The PDK used here is IHP SG13G2 with a modified .lib file: the timing, capacitance and power values were changed, while the .lef, .gds and wire RC files are unchanged. All results below are for the modified .lib, and differ from what the original PDK gives.

`config.mk`:
```
export PLATFORM = ihp-sg13g2
export DESIGN_NAME = voice_slot_sequencer
export DESIGN_NICKNAME = d
export VERILOG_FILES = /design/src/rtl/voice_slot_sequencer.sv
export SDC_FILE = /design/constraint.sdc
export NUM_CORES = 1
export LEC_CHECK = 0
export ABC_CLOCK_PERIOD_IN_PS = 3000
export BUFFER_PORTS_ARGS = -buffer_cell sg13g2_buf_2
export CORE_MARGIN = 20
export CORE_UTILIZATION = 30
export DETAILED_ROUTE_END_ITERATION = 6
export LIB_FILES = /design/modified/sg13g2_stdcell_typ_1p20V_25C.lib
export PLACE_DENSITY = 0.64
export SETUP_SLACK_MARGIN = 0.15
export SYNTH_ARGS = -nofsm -noshare
export SYNTH_HDL_FRONTEND = slang
export SYNTH_SLANG_ARGS = --single-unit
```
`constraint.sdc`:
```
create_clock -name CK -period 3 [get_ports CK]
set_input_delay 0.45 -clock CK [delete_from_list [all_inputs] [get_ports CK]]
set_output_delay 0.45 -clock CK [all_outputs]
set_load 0.005 [all_outputs]
```
`src/rtl/voice_slot_sequencer.sv`:
```
// Time-division voice slot sequencer: four-phase slot counter, datapath strobes and
// parameter-RAM port arbitration. Optional trailing idle slot enabled by SEQ_IDLE_SLOT_EN.
module voice_slot_sequencer #(
   parameter int unsigned VOICES = 16,
   parameter int unsigned VW     = 4,
   parameter int unsigned DW     = 8
) (
   input  logic          CK,
   input  logic          CL,
   input  logic          RUN,
   output logic [VW-1:0] VOICE,
   output logic [1:0]    PHASE,
   output logic [3:0]    PH_STB,
   output logic          PRD_EN,
   output logic [VW-1:0] PRD_ADDR,
   output logic          ACC_CLR,
   output logic          ACC_LD,
   output logic          WB_EN,
   output logic          FRAME,
   output logic          BUSY,
   input  logic          WREQ,
   input  logic [VW-1:0] WADDR,
   input  logic [DW-1:0] WDATA,
   output logic          WACK,
   output logic          PWR_EN,
   output logic [VW-1:0] PWR_ADDR,
   output logic [DW-1:0] PWR_DATA
);

   typedef enum logic [1:0] {StIdle, StRun, StDrain} state_e;

   localparam logic [VW-1:0] LastVoice = VW'(VOICES - 1);

   state_e          state_q, state_d;
   logic [VW+1:0]   cnt_q, cnt_d;
   logic            pend_q, pend_d;
   logic            rearm_q, rearm_d;
   logic            wack_q;
   logic [VW-1:0]   waddr_q;
   logic [DW-1:0]   wdata_q;
   logic            active, last, frame_end, islot, grant, capture;

   assign VOICE    = cnt_q[VW+1:2];
   assign PHASE    = cnt_q[1:0];
   assign active   = (state_q != StIdle);
   assign last     = (VOICE == LastVoice) && (PHASE == 2'd3);

`ifdef SEQ_IDLE_SLOT_EN
   logic islot_q, islot_d;
   assign islot     = islot_q;
   assign frame_end = islot_q && (PHASE == 2'd3);
`else
   assign islot     = 1'b0;
   assign frame_end = last;
`endif

   always_comb begin
      state_d = state_q;
      cnt_d   = cnt_q + (VW+2)'(1);
`ifdef SEQ_IDLE_SLOT_EN
      // Idle slot holds voice 0 while the phase bits count; it ends the frame.
      islot_d = islot_q;
      if (islot_q) begin
         if (PHASE == 2'd3) begin
            islot_d = 1'b0;
            cnt_d   = '0;
         end
      end else if (last) begin
         islot_d = 1'b1;
         cnt_d   = '0;
      end
`endif
      case (state_q)
         StIdle: begin
            cnt_d = '0;
            if (RUN) state_d = StRun;
         end
         StRun: begin
            if (!RUN) state_d = StDrain;
         end
         StDrain: begin
            if (RUN) begin
               state_d = StRun;
            end else if (frame_end) begin
               state_d = StIdle;
               cnt_d   = '0;
            end
         end
         default: begin
            state_d = StIdle;
            cnt_d   = '0;
         end
      endcase
   end

   // Capture and grant are mutually exclusive because they key off opposite pend_q values.
   assign grant   = pend_q && (!active || (PHASE == 2'd2) || islot);
   assign capture = !pend_q && rearm_q && WREQ;

   always_comb begin
      pend_d  = pend_q;
      rearm_d = rearm_q;
      if (capture) begin
         pend_d  = 1'b1;
         rearm_d = 1'b0;
      end else begin
         if (grant) pend_d = 1'b0;
         if (!WREQ) rearm_d = 1'b1;
      end
   end

   always_ff @(posedge CK) begin
      if (CL) begin
         state_q <= StIdle;
         cnt_q   <= '0;
         pend_q  <= 1'b0;
         rearm_q <= 1'b1;
         wack_q  <= 1'b0;
         waddr_q <= '0;
         wdata_q <= '0;
`ifdef SEQ_IDLE_SLOT_EN
         islot_q <= 1'b0;
`endif
      end else begin
         state_q <= state_d;
         cnt_q   <= cnt_d;
         pend_q  <= pend_d;
         rearm_q <= rearm_d;
         wack_q  <= grant;
         if (capture) begin
            waddr_q <= WADDR;
            wdata_q <= WDATA;
         end
`ifdef SEQ_IDLE_SLOT_EN
         islot_q <= islot_d;
`endif
      end
   end

   always_comb begin
      PH_STB  = active ? ~(4'b0001 << PHASE) : 4'b1111;
      PRD_EN  = active && !islot && (PHASE == 2'd0);
      ACC_CLR = active && !islot && (PHASE == 2'd0);
      ACC_LD  = active && !islot && (PHASE == 2'd1);
      WB_EN   = active && !islot && (PHASE == 2'd3);
      FRAME   = active && frame_end;
      BUSY    = active;
   end

   assign PRD_ADDR = VOICE;
   assign PWR_EN   = grant;
   assign PWR_ADDR = waddr_q;
   assign PWR_DATA = wdata_q;
   assign WACK     = wack_q;

endmodule

```
`ihp-sg13g2_excerpts/config.mk`:
```
# Excerpt of ihp-sg13g2/config.mk
# The design's config.mk overrides what is set with ?=.
export DONT_USE_CELLS += \
sg13g2_lgcp_1 \
sg13g2_sighold \
sg13g2_slgcp_1 \
sg13g2_dfrbp_2
export MIN_ROUTING_LAYER    ?= Metal2
export MAX_ROUTING_LAYER    ?= Metal5
```
`ihp-sg13g2_excerpts/tech.lef`:
```
# Excerpt of ihp-sg13g2/lef/sg13g2_tech.lef
LAYER Metal1
  TYPE ROUTING ;
  DIRECTION HORIZONTAL ;
  PITCH 0.42 ;
  WIDTH 0.16 ;
END Metal1
LAYER Metal2
  TYPE ROUTING ;
  DIRECTION VERTICAL ;
  PITCH 0.48 ;
  WIDTH 0.20 ;
END Metal2
LAYER Metal3
  TYPE ROUTING ;
  DIRECTION HORIZONTAL ;
  PITCH 0.42 ;
  WIDTH 0.20 ;
END Metal3
LAYER Metal4
  TYPE ROUTING ;
  DIRECTION VERTICAL ;
  PITCH 0.48 ;
  WIDTH 0.20 ;
END Metal4
LAYER Metal5
  TYPE ROUTING ;
  DIRECTION HORIZONTAL ;
  PITCH 0.42 ;
  WIDTH 0.20 ;
END Metal5
# Excerpt of ihp-sg13g2/lef/sg13g2_stdcell.lef
SITE CoreSite
  CLASS CORE ;
  SIZE 0.48 BY 3.78 ;
END CoreSite
```
`ihp-sg13g2_excerpts/setRC.tcl`:
```
# Excerpt of ihp-sg13g2/setRC.tcl
# Resistance in kohm and capacitance in pF, per um of wire. Final timing uses extracted values instead.
set_layer_rc -layer Metal2 -resistance 2.53519E-03 -capacitance 1.69121E-04
set_layer_rc -layer Metal3 -resistance 1.54329E-03 -capacitance 1.82832E-04
set_layer_rc -layer Metal4 -resistance 6.31424E-04 -capacitance 1.66454E-04
set_layer_rc -layer Metal5 -resistance 6.84051E-04 -capacitance 8.57431E-05
set_wire_rc -signal -resistance 2.07259E-03 -capacitance 1.73072E-04
set_wire_rc -clock -resistance 2.48603E-03 -capacitance 1.44812E-04
```
`ihp-sg13g2_excerpts/modified/cells.lib`:
```
/* Modified .lib (not the original IHP SG13G2 values) */
/* An excerpt, not the whole library; the values are the modified ones that the flow read. It holds,
   for a selection of cell families, the type with the most instances after synthesis. Some cells of
   the worst setup path after synthesis are included. Some of that path's arcs have their delay
   table, with only the index points near the path's slews and loads. Of an arc's conditions, only
   those that set its delay on the path are kept. Further tables are examples, with their first few
   index points only. Everything else is left out. */
/* /design/modified/sg13g2_stdcell_typ_1p20V_25C.lib (modified) */
library (sg13g2_stdcell_typ_1p20V_25C) {
  delay_model : table_lookup;
  capacitive_load_unit (1,pf);
  leakage_power_unit : "1pW";
  time_unit : "1ns";
  voltage_unit : "1V";
  nom_voltage : 1.2;
  power_lut_template (POWER_7x7ds1) {
    variable_1 : input_transition_time;
    variable_2 : total_output_net_capacitance;
  }
  lu_table_template (TIMING_DELAY_7x7ds1) {
    variable_1 : input_net_transition;
    variable_2 : total_output_net_capacitance;
  }
  power_lut_template (passive_POWER_7x1ds1) {
    variable_1 : input_transition_time;
  }
  cell (sg13g2_a21oi_1) {
    area : 9.072;
    cell_leakage_power : 112.187;
    pin (Y) {
      direction : "output";
      function : "!((A1*A2)+B1)";
      timing () {
        related_pin : "A1";
        timing_sense : negative_unate;
        timing_type : combinational;
        cell_rise (TIMING_DELAY_7x7ds1) {
          index_1 ("0.0186, 0.0966");
          index_2 ("0.001, 0.0234, 0.039");
          values ( \
            "0.0614524, 0.234101, 0.352044", \
            "0.0951686, 0.276622, 0.395121" \
          );
        }
      }
    }
    pin (A1) {
      direction : "input";
      capacitance : 0.00268239;
      rise_capacitance : 0.00265747;
      fall_capacitance : 0.00270731;
    }
    pin (A2) {
      direction : "input";
      capacitance : 0.00271405;
      rise_capacitance : 0.00275528;
      fall_capacitance : 0.00267281;
    }
    pin (B1) {
      direction : "input";
      capacitance : 0.00256168;
      rise_capacitance : 0.00262443;
      fall_capacitance : 0.00249893;
    }
  }
  cell (sg13g2_and4_1) {
    area : 14.5152;
    cell_leakage_power : 80.5118;
    pin (X) {
      direction : "output";
      function : "(A*B*C*D)";
      timing () {
        related_pin : "A";
        timing_sense : positive_unate;
        timing_type : combinational;
        cell_rise (TIMING_DELAY_7x7ds1) {
          index_1 ("0.0186, 0.0966, 0.174");
          index_2 ("0.001, 0.0234, 0.039");
          values ( \
            "0.119472, 0.206483, 0.254329", \
            "0.151053, 0.238784, 0.286545", \
            "0.176846, 0.26554, 0.313619" \
          );
        }
      }
    }
    pin (A) {
      direction : "input";
      capacitance : 0.00319919;
      rise_capacitance : 0.00318114;
      fall_capacitance : 0.00321724;
    }
    pin (B) {
      direction : "input";
      capacitance : 0.00336932;
      rise_capacitance : 0.00341585;
      fall_capacitance : 0.00332277;
    }
    pin (C) {
      direction : "input";
      capacitance : 0.00336311;
      rise_capacitance : 0.00342221;
      fall_capacitance : 0.003304;
    }
    pin (D) {
      direction : "input";
      capacitance : 0.00337385;
      rise_capacitance : 0.0034457;
      fall_capacitance : 0.00330199;
    }
  }
  cell (sg13g2_buf_1) {
    area : 7.2576;
    cell_leakage_power : 101.492;
    pin (X) {
      direction : "output";
      function : "A";
    }
    pin (A) {
      direction : "input";
      capacitance : 0.00233129;
      rise_capacitance : 0.00236151;
      fall_capacitance : 0.00230107;
    }
  }
  cell (sg13g2_buf_4) {
    area : 14.5152;
    pin (X) {
      direction : "output";
      function : "A";
      timing () {
        related_pin : "A";
        timing_sense : positive_unate;
        timing_type : combinational;
        cell_fall (TIMING_DELAY_7x7ds1) {
          index_1 ("0.174, 0.3294, 0.6408");
          index_2 ("0.001, 0.0936");
          values ( \
            "0.15192, 0.234022", \
            "0.194766, 0.282776", \
            "0.25138, 0.350778" \
          );
        }
      }
    }
    pin (A) {
      direction : "input";
      capacitance : 0.00381321;
      rise_capacitance : 0.00397498;
      fall_capacitance : 0.00365146;
    }
  }
  cell (sg13g2_dfrbpq_1) {
    area : 48.9888;
    cell_leakage_power : 316.52;
    pin (Q) {
      direction : "output";
      function : "IQ";
      timing () {
        related_pin : "CLK";
        timing_sense : non_unate;
        timing_type : rising_edge;
        cell_rise (TIMING_DELAY_7x7ds1) {
          index_1 ("0.0186, 0.0966");
          index_2 ("0.001, 0.0234");
          values ( \
            "0.282925, 0.401016", \
            "0.350928, 0.470061" \
          );
        }
      }
    }
    pin (CLK) {
      direction : "input";
      capacitance : 0.00288047;
      rise_capacitance : 0.00308812;
      fall_capacitance : 0.0026382;
      internal_power () {
        rise_power (passive_POWER_7x1ds1) {
          index_1 ("0.0186, 0.0966, 0.174");
          values ( \
            "0.00905838, 0.00874161, 0.00876326" \
          );
        }
      }
    }
    pin (D) {
      direction : "input";
      capacitance : 0.0014764;
      rise_capacitance : 0.00146591;
      fall_capacitance : 0.00148691;
    }
    pin (RESET_B) {
      direction : "input";
      capacitance : 0.00529013;
      rise_capacitance : 0.00530045;
      fall_capacitance : 0.00528152;
    }
    ff (IQ,IQN) {
      clear : "RESET_B'";
      clocked_on : "CLK";
      next_state : "D";
    }
  }
  cell (sg13g2_inv_1) {
    area : 5.4432;
    cell_leakage_power : 35.2818;
    pin (Y) {
      direction : "output";
      function : "!(A)";
      timing () {
        related_pin : "A";
        timing_sense : negative_unate;
        timing_type : combinational;
        cell_rise (TIMING_DELAY_7x7ds1) {
          index_1 ("0.0186, 0.0966, 0.174");
          index_2 ("0.001, 0.0234, 0.039");
          values ( \
            "0.0232381, 0.0959335, 0.144795", \
            "0.0450117, 0.143938, 0.194746", \
            "0.055889, 0.181964, 0.238698" \
          );
        }
      }
    }
    pin (A) {
      direction : "input";
      capacitance : 0.00326889;
      rise_capacitance : 0.00332789;
      fall_capacitance : 0.00320991;
    }
  }
  cell (sg13g2_mux2_1) {
    area : 18.144;
    cell_leakage_power : 197.071;
    pin (X) {
      direction : "output";
      function : "(!S*A0)+(S*A1)";
      timing () {
        related_pin : "S";
        timing_sense : negative_unate;
        timing_type : combinational;
        when : "(A0 * !A1)";
        cell_rise (TIMING_DELAY_7x7ds1) {
          index_1 ("0.0186, 0.0966");
          index_2 ("0.001, 0.0234");
          values ( \
            "0.115562, 0.184804", \
            "0.148863, 0.218209" \
          );
        }
      }
      internal_power () {
        related_pin : "S";
        rise_power (POWER_7x7ds1) {
          index_1 ("0.0186, 0.0966, 0.174");
          index_2 ("0.001, 0.0234");
          values ( \
            "0.00680758, 0.00709303", \
            "0.00673907, 0.00701005", \
            "0.00671567, 0.00693355" \
          );
        }
      }
    }
    pin (A0) {
      direction : "input";
      capacitance : 0.00375374;
      rise_capacitance : 0.00381106;
      fall_capacitance : 0.00369641;
    }
    pin (A1) {
      direction : "input";
      capacitance : 0.00389422;
      rise_capacitance : 0.00395132;
      fall_capacitance : 0.00383713;
    }
    pin (S) {
      direction : "input";
      capacitance : 0.00681792;
      rise_capacitance : 0.0068804;
      fall_capacitance : 0.00675544;
    }
  }
  cell (sg13g2_nand2b_1) {
    area : 9.072;
    cell_leakage_power : 78.457;
    pin (Y) {
      direction : "output";
      function : "!(!A_N*B)";
    }
    pin (A_N) {
      direction : "input";
      capacitance : 0.00284757;
      rise_capacitance : 0.00288557;
      fall_capacitance : 0.00280957;
    }
    pin (B) {
      direction : "input";
      capacitance : 0.00384222;
      rise_capacitance : 0.00399251;
      fall_capacitance : 0.00369194;
    }
  }
  cell (sg13g2_nand3b_1) {
    area : 12.7008;
    pin (Y) {
      direction : "output";
      function : "!(!A_N*B*C)";
      timing () {
        related_pin : "B";
        timing_sense : negative_unate;
        timing_type : combinational;
        cell_fall (TIMING_DELAY_7x7ds1) {
          index_1 ("0.0186, 0.0966");
          index_2 ("0.001, 0.0234");
          values ( \
            "0.0944689, 0.323266", \
            "0.136127, 0.379578" \
          );
        }
      }
    }
    pin (A_N) {
      direction : "input";
      capacitance : 0.00282265;
      rise_capacitance : 0.0028607;
      fall_capacitance : 0.00278459;
    }
    pin (B) {
      direction : "input";
      capacitance : 0.00377582;
      rise_capacitance : 0.00391006;
      fall_capacitance : 0.00364157;
    }
    pin (C) {
      direction : "input";
      capacitance : 0.0037971;
      rise_capacitance : 0.00395116;
      fall_capacitance : 0.00364303;
    }
  }
  cell (sg13g2_nor2b_1) {
    area : 9.072;
    cell_leakage_power : 106.812;
    pin (Y) {
      direction : "output";
      function : "!(A+!B_N)";
      timing () {
        related_pin : "B_N";
        timing_sense : positive_unate;
        timing_type : combinational;
        cell_rise (TIMING_DELAY_7x7ds1) {
          index_1 ("0.0186, 0.0966");
          index_2 ("0.001, 0.0234");
          values ( \
            "0.13156, 0.371854", \
            "0.192935, 0.433683" \
          );
        }
      }
      internal_power () {
        related_pin : "B_N";
        rise_power (POWER_7x7ds1) {
          index_1 ("0.0186, 0.0966, 0.174");
          index_2 ("0.001, 0.0234");
          values ( \
            "0.00331804, 0.00344523", \
            "0.00324227, 0.00340508", \
            "0.00321691, 0.00336645" \
          );
        }
      }
    }
    pin (A) {
      direction : "input";
      capacitance : 0.00304042;
      rise_capacitance : 0.00311728;
      fall_capacitance : 0.00296356;
    }
    pin (B_N) {
      direction : "input";
      capacitance : 0.00235657;
      rise_capacitance : 0.00238798;
      fall_capacitance : 0.00232517;
    }
  }
  cell (sg13g2_tiehi) {
    area : 7.2576;
    cell_leakage_power : 31.3557;
    pin (L_HI) {
      direction : "output";
      function : "1";
    }
  }
  cell (sg13g2_xor2_1) {
    area : 14.5152;
    cell_leakage_power : 107.194;
    pin (X) {
      direction : "output";
      function : "(A^B)";
      timing () {
        related_pin : "A";
        timing_sense : non_unate;
        timing_type : combinational;
        cell_rise (TIMING_DELAY_7x7ds1) {
          index_1 ("0.0186, 0.0966");
          index_2 ("0.001, 0.0234, 0.039");
          values ( \
            "0.103358, 0.335574, 0.494618", \
            "0.153718, 0.39383, 0.553392" \
          );
        }
      }
    }
    pin (A) {
      direction : "input";
      capacitance : 0.0064347;
      rise_capacitance : 0.00651129;
      fall_capacitance : 0.00635811;
    }
    pin (B) {
      direction : "input";
      capacitance : 0.00575188;
      rise_capacitance : 0.00584278;
      fall_capacitance : 0.00566098;
    }
  }
}
```
# results with the modified .lib
### Cells and area after synthesis, for the excerpt's cell types

Cells by type:

| cell | number | area (sq um) |
|---|---|---|
| dfrbpq_1 | 23 | 1126.7 |
| nor2b_1 | 13 | 117.9 |
| mux2_1 | 12 | 217.7 |
| buf_1 | 8 | 58.1 |
| nand2b_1 | 7 | 63.5 |
| inv_1 | 6 | 32.7 |
| a21oi_1 | 5 | 45.4 |
| and4_1 | 3 | 43.5 |
| xor2_1 | 2 | 29.0 |
| nand3b_1 | 2 | 25.4 |
| buf_4 | 1 | 14.5 |
| tiehi | 1 | 7.3 |
| other types (6) | 17 | 150.6 |
| all cells | 100 | 1932.3 |

### Cell delays on the worst setup path before layout

OpenSTA, ideal clock, no wires.

| start of the path | value |
|---|---|
| path type | input port to flip-flop |
| arrival at the input port | 0.4500 ns |

Arc by arc:

| cell | timing arc | transitions | input transition (ns) | load (pF) | arc delay (ns) | arrival at the output (ns) |
|---|---|---|---|---|---|---|
| nand3b_1 | B->Y | rise->fall | 0.0000 | 0.0172 | 0.2471 | 0.6971 |
| buf_4 | A->X | fall->fall | 0.2808 | 0.0676 | 0.2433 | 0.9404 |
| mux2_1 | S->X | fall->rise | 0.0877 | 0.0024 | 0.1494 | 1.0897 |
| nor2b_1 | B_N->Y | rise->rise | 0.0323 | 0.0015 | 0.1474 | 1.2371 |

| end of the path | value |
|---|---|
| arrival time | 1.2371 ns |
| data required time | 2.7469 ns |
| setup slack | 1.5098 ns |

# results with the modified .lib
==> flow_summary.toml <==
[outcome]
run_status = "finished, final reports clean"

[clocking]
cts_tree = "built"
cts_hold_buffers = 0
htree_levels = 2
max-clock-path-buffers = 2
clk_pin_slew_ns = 0.05
post_cts_resized = 0
postCtsSetupBuffers = 0
cts_made_buffers = 5
cts-root-buf = "buf_4"
clk_latency_ns = 0.24
clock_sinks = 23

[global_route]
grt_overflow = 0
antenna_found_initial = 0
grt_max_degree = 9
grt_pass1_wl_um = 5960
grt_pass1_vias = 855
grtUsageTotal = 0.0395

[cells_and_area]
fin_nets = 189
drive_gt1_frac = 0.320
area_delta_synth_final_pct = 33.1
final_area_mm2 = 0.00257
fillers = 384
final_util = 0.427
stdcell_count = 172
diodes = 0

[timing]
relSlewSlack = 0.784
tns_ns = 0
hold_violations = 0
max_freq_mhz = 528
grt_setup_unrepaired = "false"
maxSlewViolCount = 0
worst_slew_pin_slew_ns = 0.541
setup_viol = 0
clock_skew_ns = 0.00122
period_minus_slack_ns = 1.90
drv_fanout = 0
min_period_over_period = 0.632

[hold_path]
hold_class = "input pin to flop"
hold_end = "state_q[1]"
whs_path_depth = 2
min_from = "RUN"

[yosys]
ys_seq_elements = 23
synth_area_mm2 = 0.00193
yosysTopAreaCellShare = 0.583
ys_seq_area_frac = 0.583
ys_top_cells_by_count = "23 x dfrbpq_1, 13 x nor2b_1, 12 x mux2_1"
yosysWarnings = 1
yosysUniqueCellTypes = 18
synth_top_cell_by_area = "dfrbpq_1"
synthCells = 100
synth_area_per_cell_um2 = 19.3
synth_ff_type = "dfrbpq_1"
synth.most_common_cell = "dfrbpq_1"
synth_area_leaders = "dfrbpq_1 58%, mux2_1 11%, nor2b_1 6.1%, nand2b_1 3.3%, buf_1 3.0%"

[floorplan]
io_pins = 50
fp.coreArea_mm2 = 0.00602
tap_cells = 0
rows = 20
die-area_mm2 = 0.0145
die_x_um = 120
die_h_um = 120
initial_utilization = 0.321

[place]
detailed_place_hpwl_um = 3410
placed_area_mm2 = 0.00249
post-place-cells = 166
port_buffers = 49
gp_congestion = 0.582

[critical_path]
reg2reg_from = "pend_q"
worstPathMaxFanout = 6
reg2reg_depth = 4
rr_endpoint = "PWR_DATA[2]"
worst-endpoint-arrival_ns = 1.45
r2r_setup_slack_ns = 1.11
worstSetupEndpointType = "primary output"
cp.required_ns = 2.55
path_class = "flop to primary output"
crit_path_start_kind = "flop"

[power_and_ir_drop]
fin_total_pwr_uw = 545
p_leak_uw = 0.129
ir_drop_mv = 0.814
powerDensity_mw_per_mm2 = 212

[detailed_routing]
ant_nets = 0
drt_first_pass_iters = 4
drt-total-wl_um = 4040
drtIter0Drc = 14
num_vias = 783
wire_per_inst_um = 23.5
routed_via_density = 4.55
drc = 0

[flow_run]
cap_viol_max_count = 0
[metrics by stage]
step	hold WS [ns]	worst slack, ns
3_5_place_dp	0.555	0.998
4_1_cts	0.408	1.07
2_1_floorplan	0.496	1.51
5_1_grt	0.421	0.918
3_3_place_gp	0.519	1.08
6_report	0.420	1.10
[worst max-delay path: stages, from the launching register on]
cell,delay [ns]
dfrbpq_1,0.41
buf_1,0.20
nand2_1,0.18
nand2b_1,0.25
inv_1,0.06
buf_2,0.10
[cell usage in the layout, fill, tap and decap left out]
cell	Yosys	final
buf_2	0	50
dfrbpq_1	23	23
tiehi	1	23
nor2b_1	13	13
mux2_1	12	12
inv_1	6	7
nand2b_1	7	7
nor2_1	6	6
a21oi_1	5	5
buf_4	1	5
nand2_1	3	3
nor3_1	3	3
and4_1	3	3
buf_1	8	3
nand3b_1	2	2
a21o_1	2	2
nand3_1	2	2
xor2_1	2	2
xnor2_1	1	1
[cell families after synthesis]
logic type | Yosys count | synth area share
other | 1 | 0.00376
multiplexers | 12 | 0.113
buffers and inverters | 15 | 0.0545
AND/OR/NAND/NOR | 39 | 0.187
XOR/XNOR | 3 | 0.0225
flip-flops | 23 | 0.583
AO/OA/AOI/OAI | 7 | 0.0366
[power breakdown]
part	switching (µW)	internal (µW)
clock	65.7	61.9
sequential	6.14	353
combinational	27.2	31.7
[how the worst max path moves through the flow]
stage,startpoint,endpoint,slack [ns]
3_5_place_dp,WREQ,PWR_DATA[3],1.0
4_1_cts,pend_q,PWR_DATA[3],1.07
2_1_floorplan,WREQ,PWR_ADDR[0],1.51
6_report,cnt_q[0],WB_EN,1.10
5_1_grt,cnt_q[0],WB_EN,0.92
3_3_place_gp,WREQ,PWR_DATA[5],1.08
[area by class of cell]
cell class	count	area, µm²	share of cell area
flip-flops and latches	23	1130	0.438
multi-input cells	61	693	0.269
repair buffers	53	475	0.185
tie cells	23	167	0.0649
clock buffers	5	72.6	0.0282
inverters	6	32.7	0.0127
clock inverters	1	5.44	0.00212
[state kept, by name, summed over array words and instances, names as in the netlist]
register  count
PWR_ADDR      4
PWR_DATA      8
WACK          1
cnt_q         6
pend_q        1
rearm_q       1
state_q       2
[per-layer routing]
metal,vias up,wire length (µm),global-route usage
Metal4,0,4,0
Metal1,460,-,-
Metal5,-,0,0
Metal3,2,2030,0.0703
Metal2,321,2000,0.0900
Power figures use the tool's default switching activity.
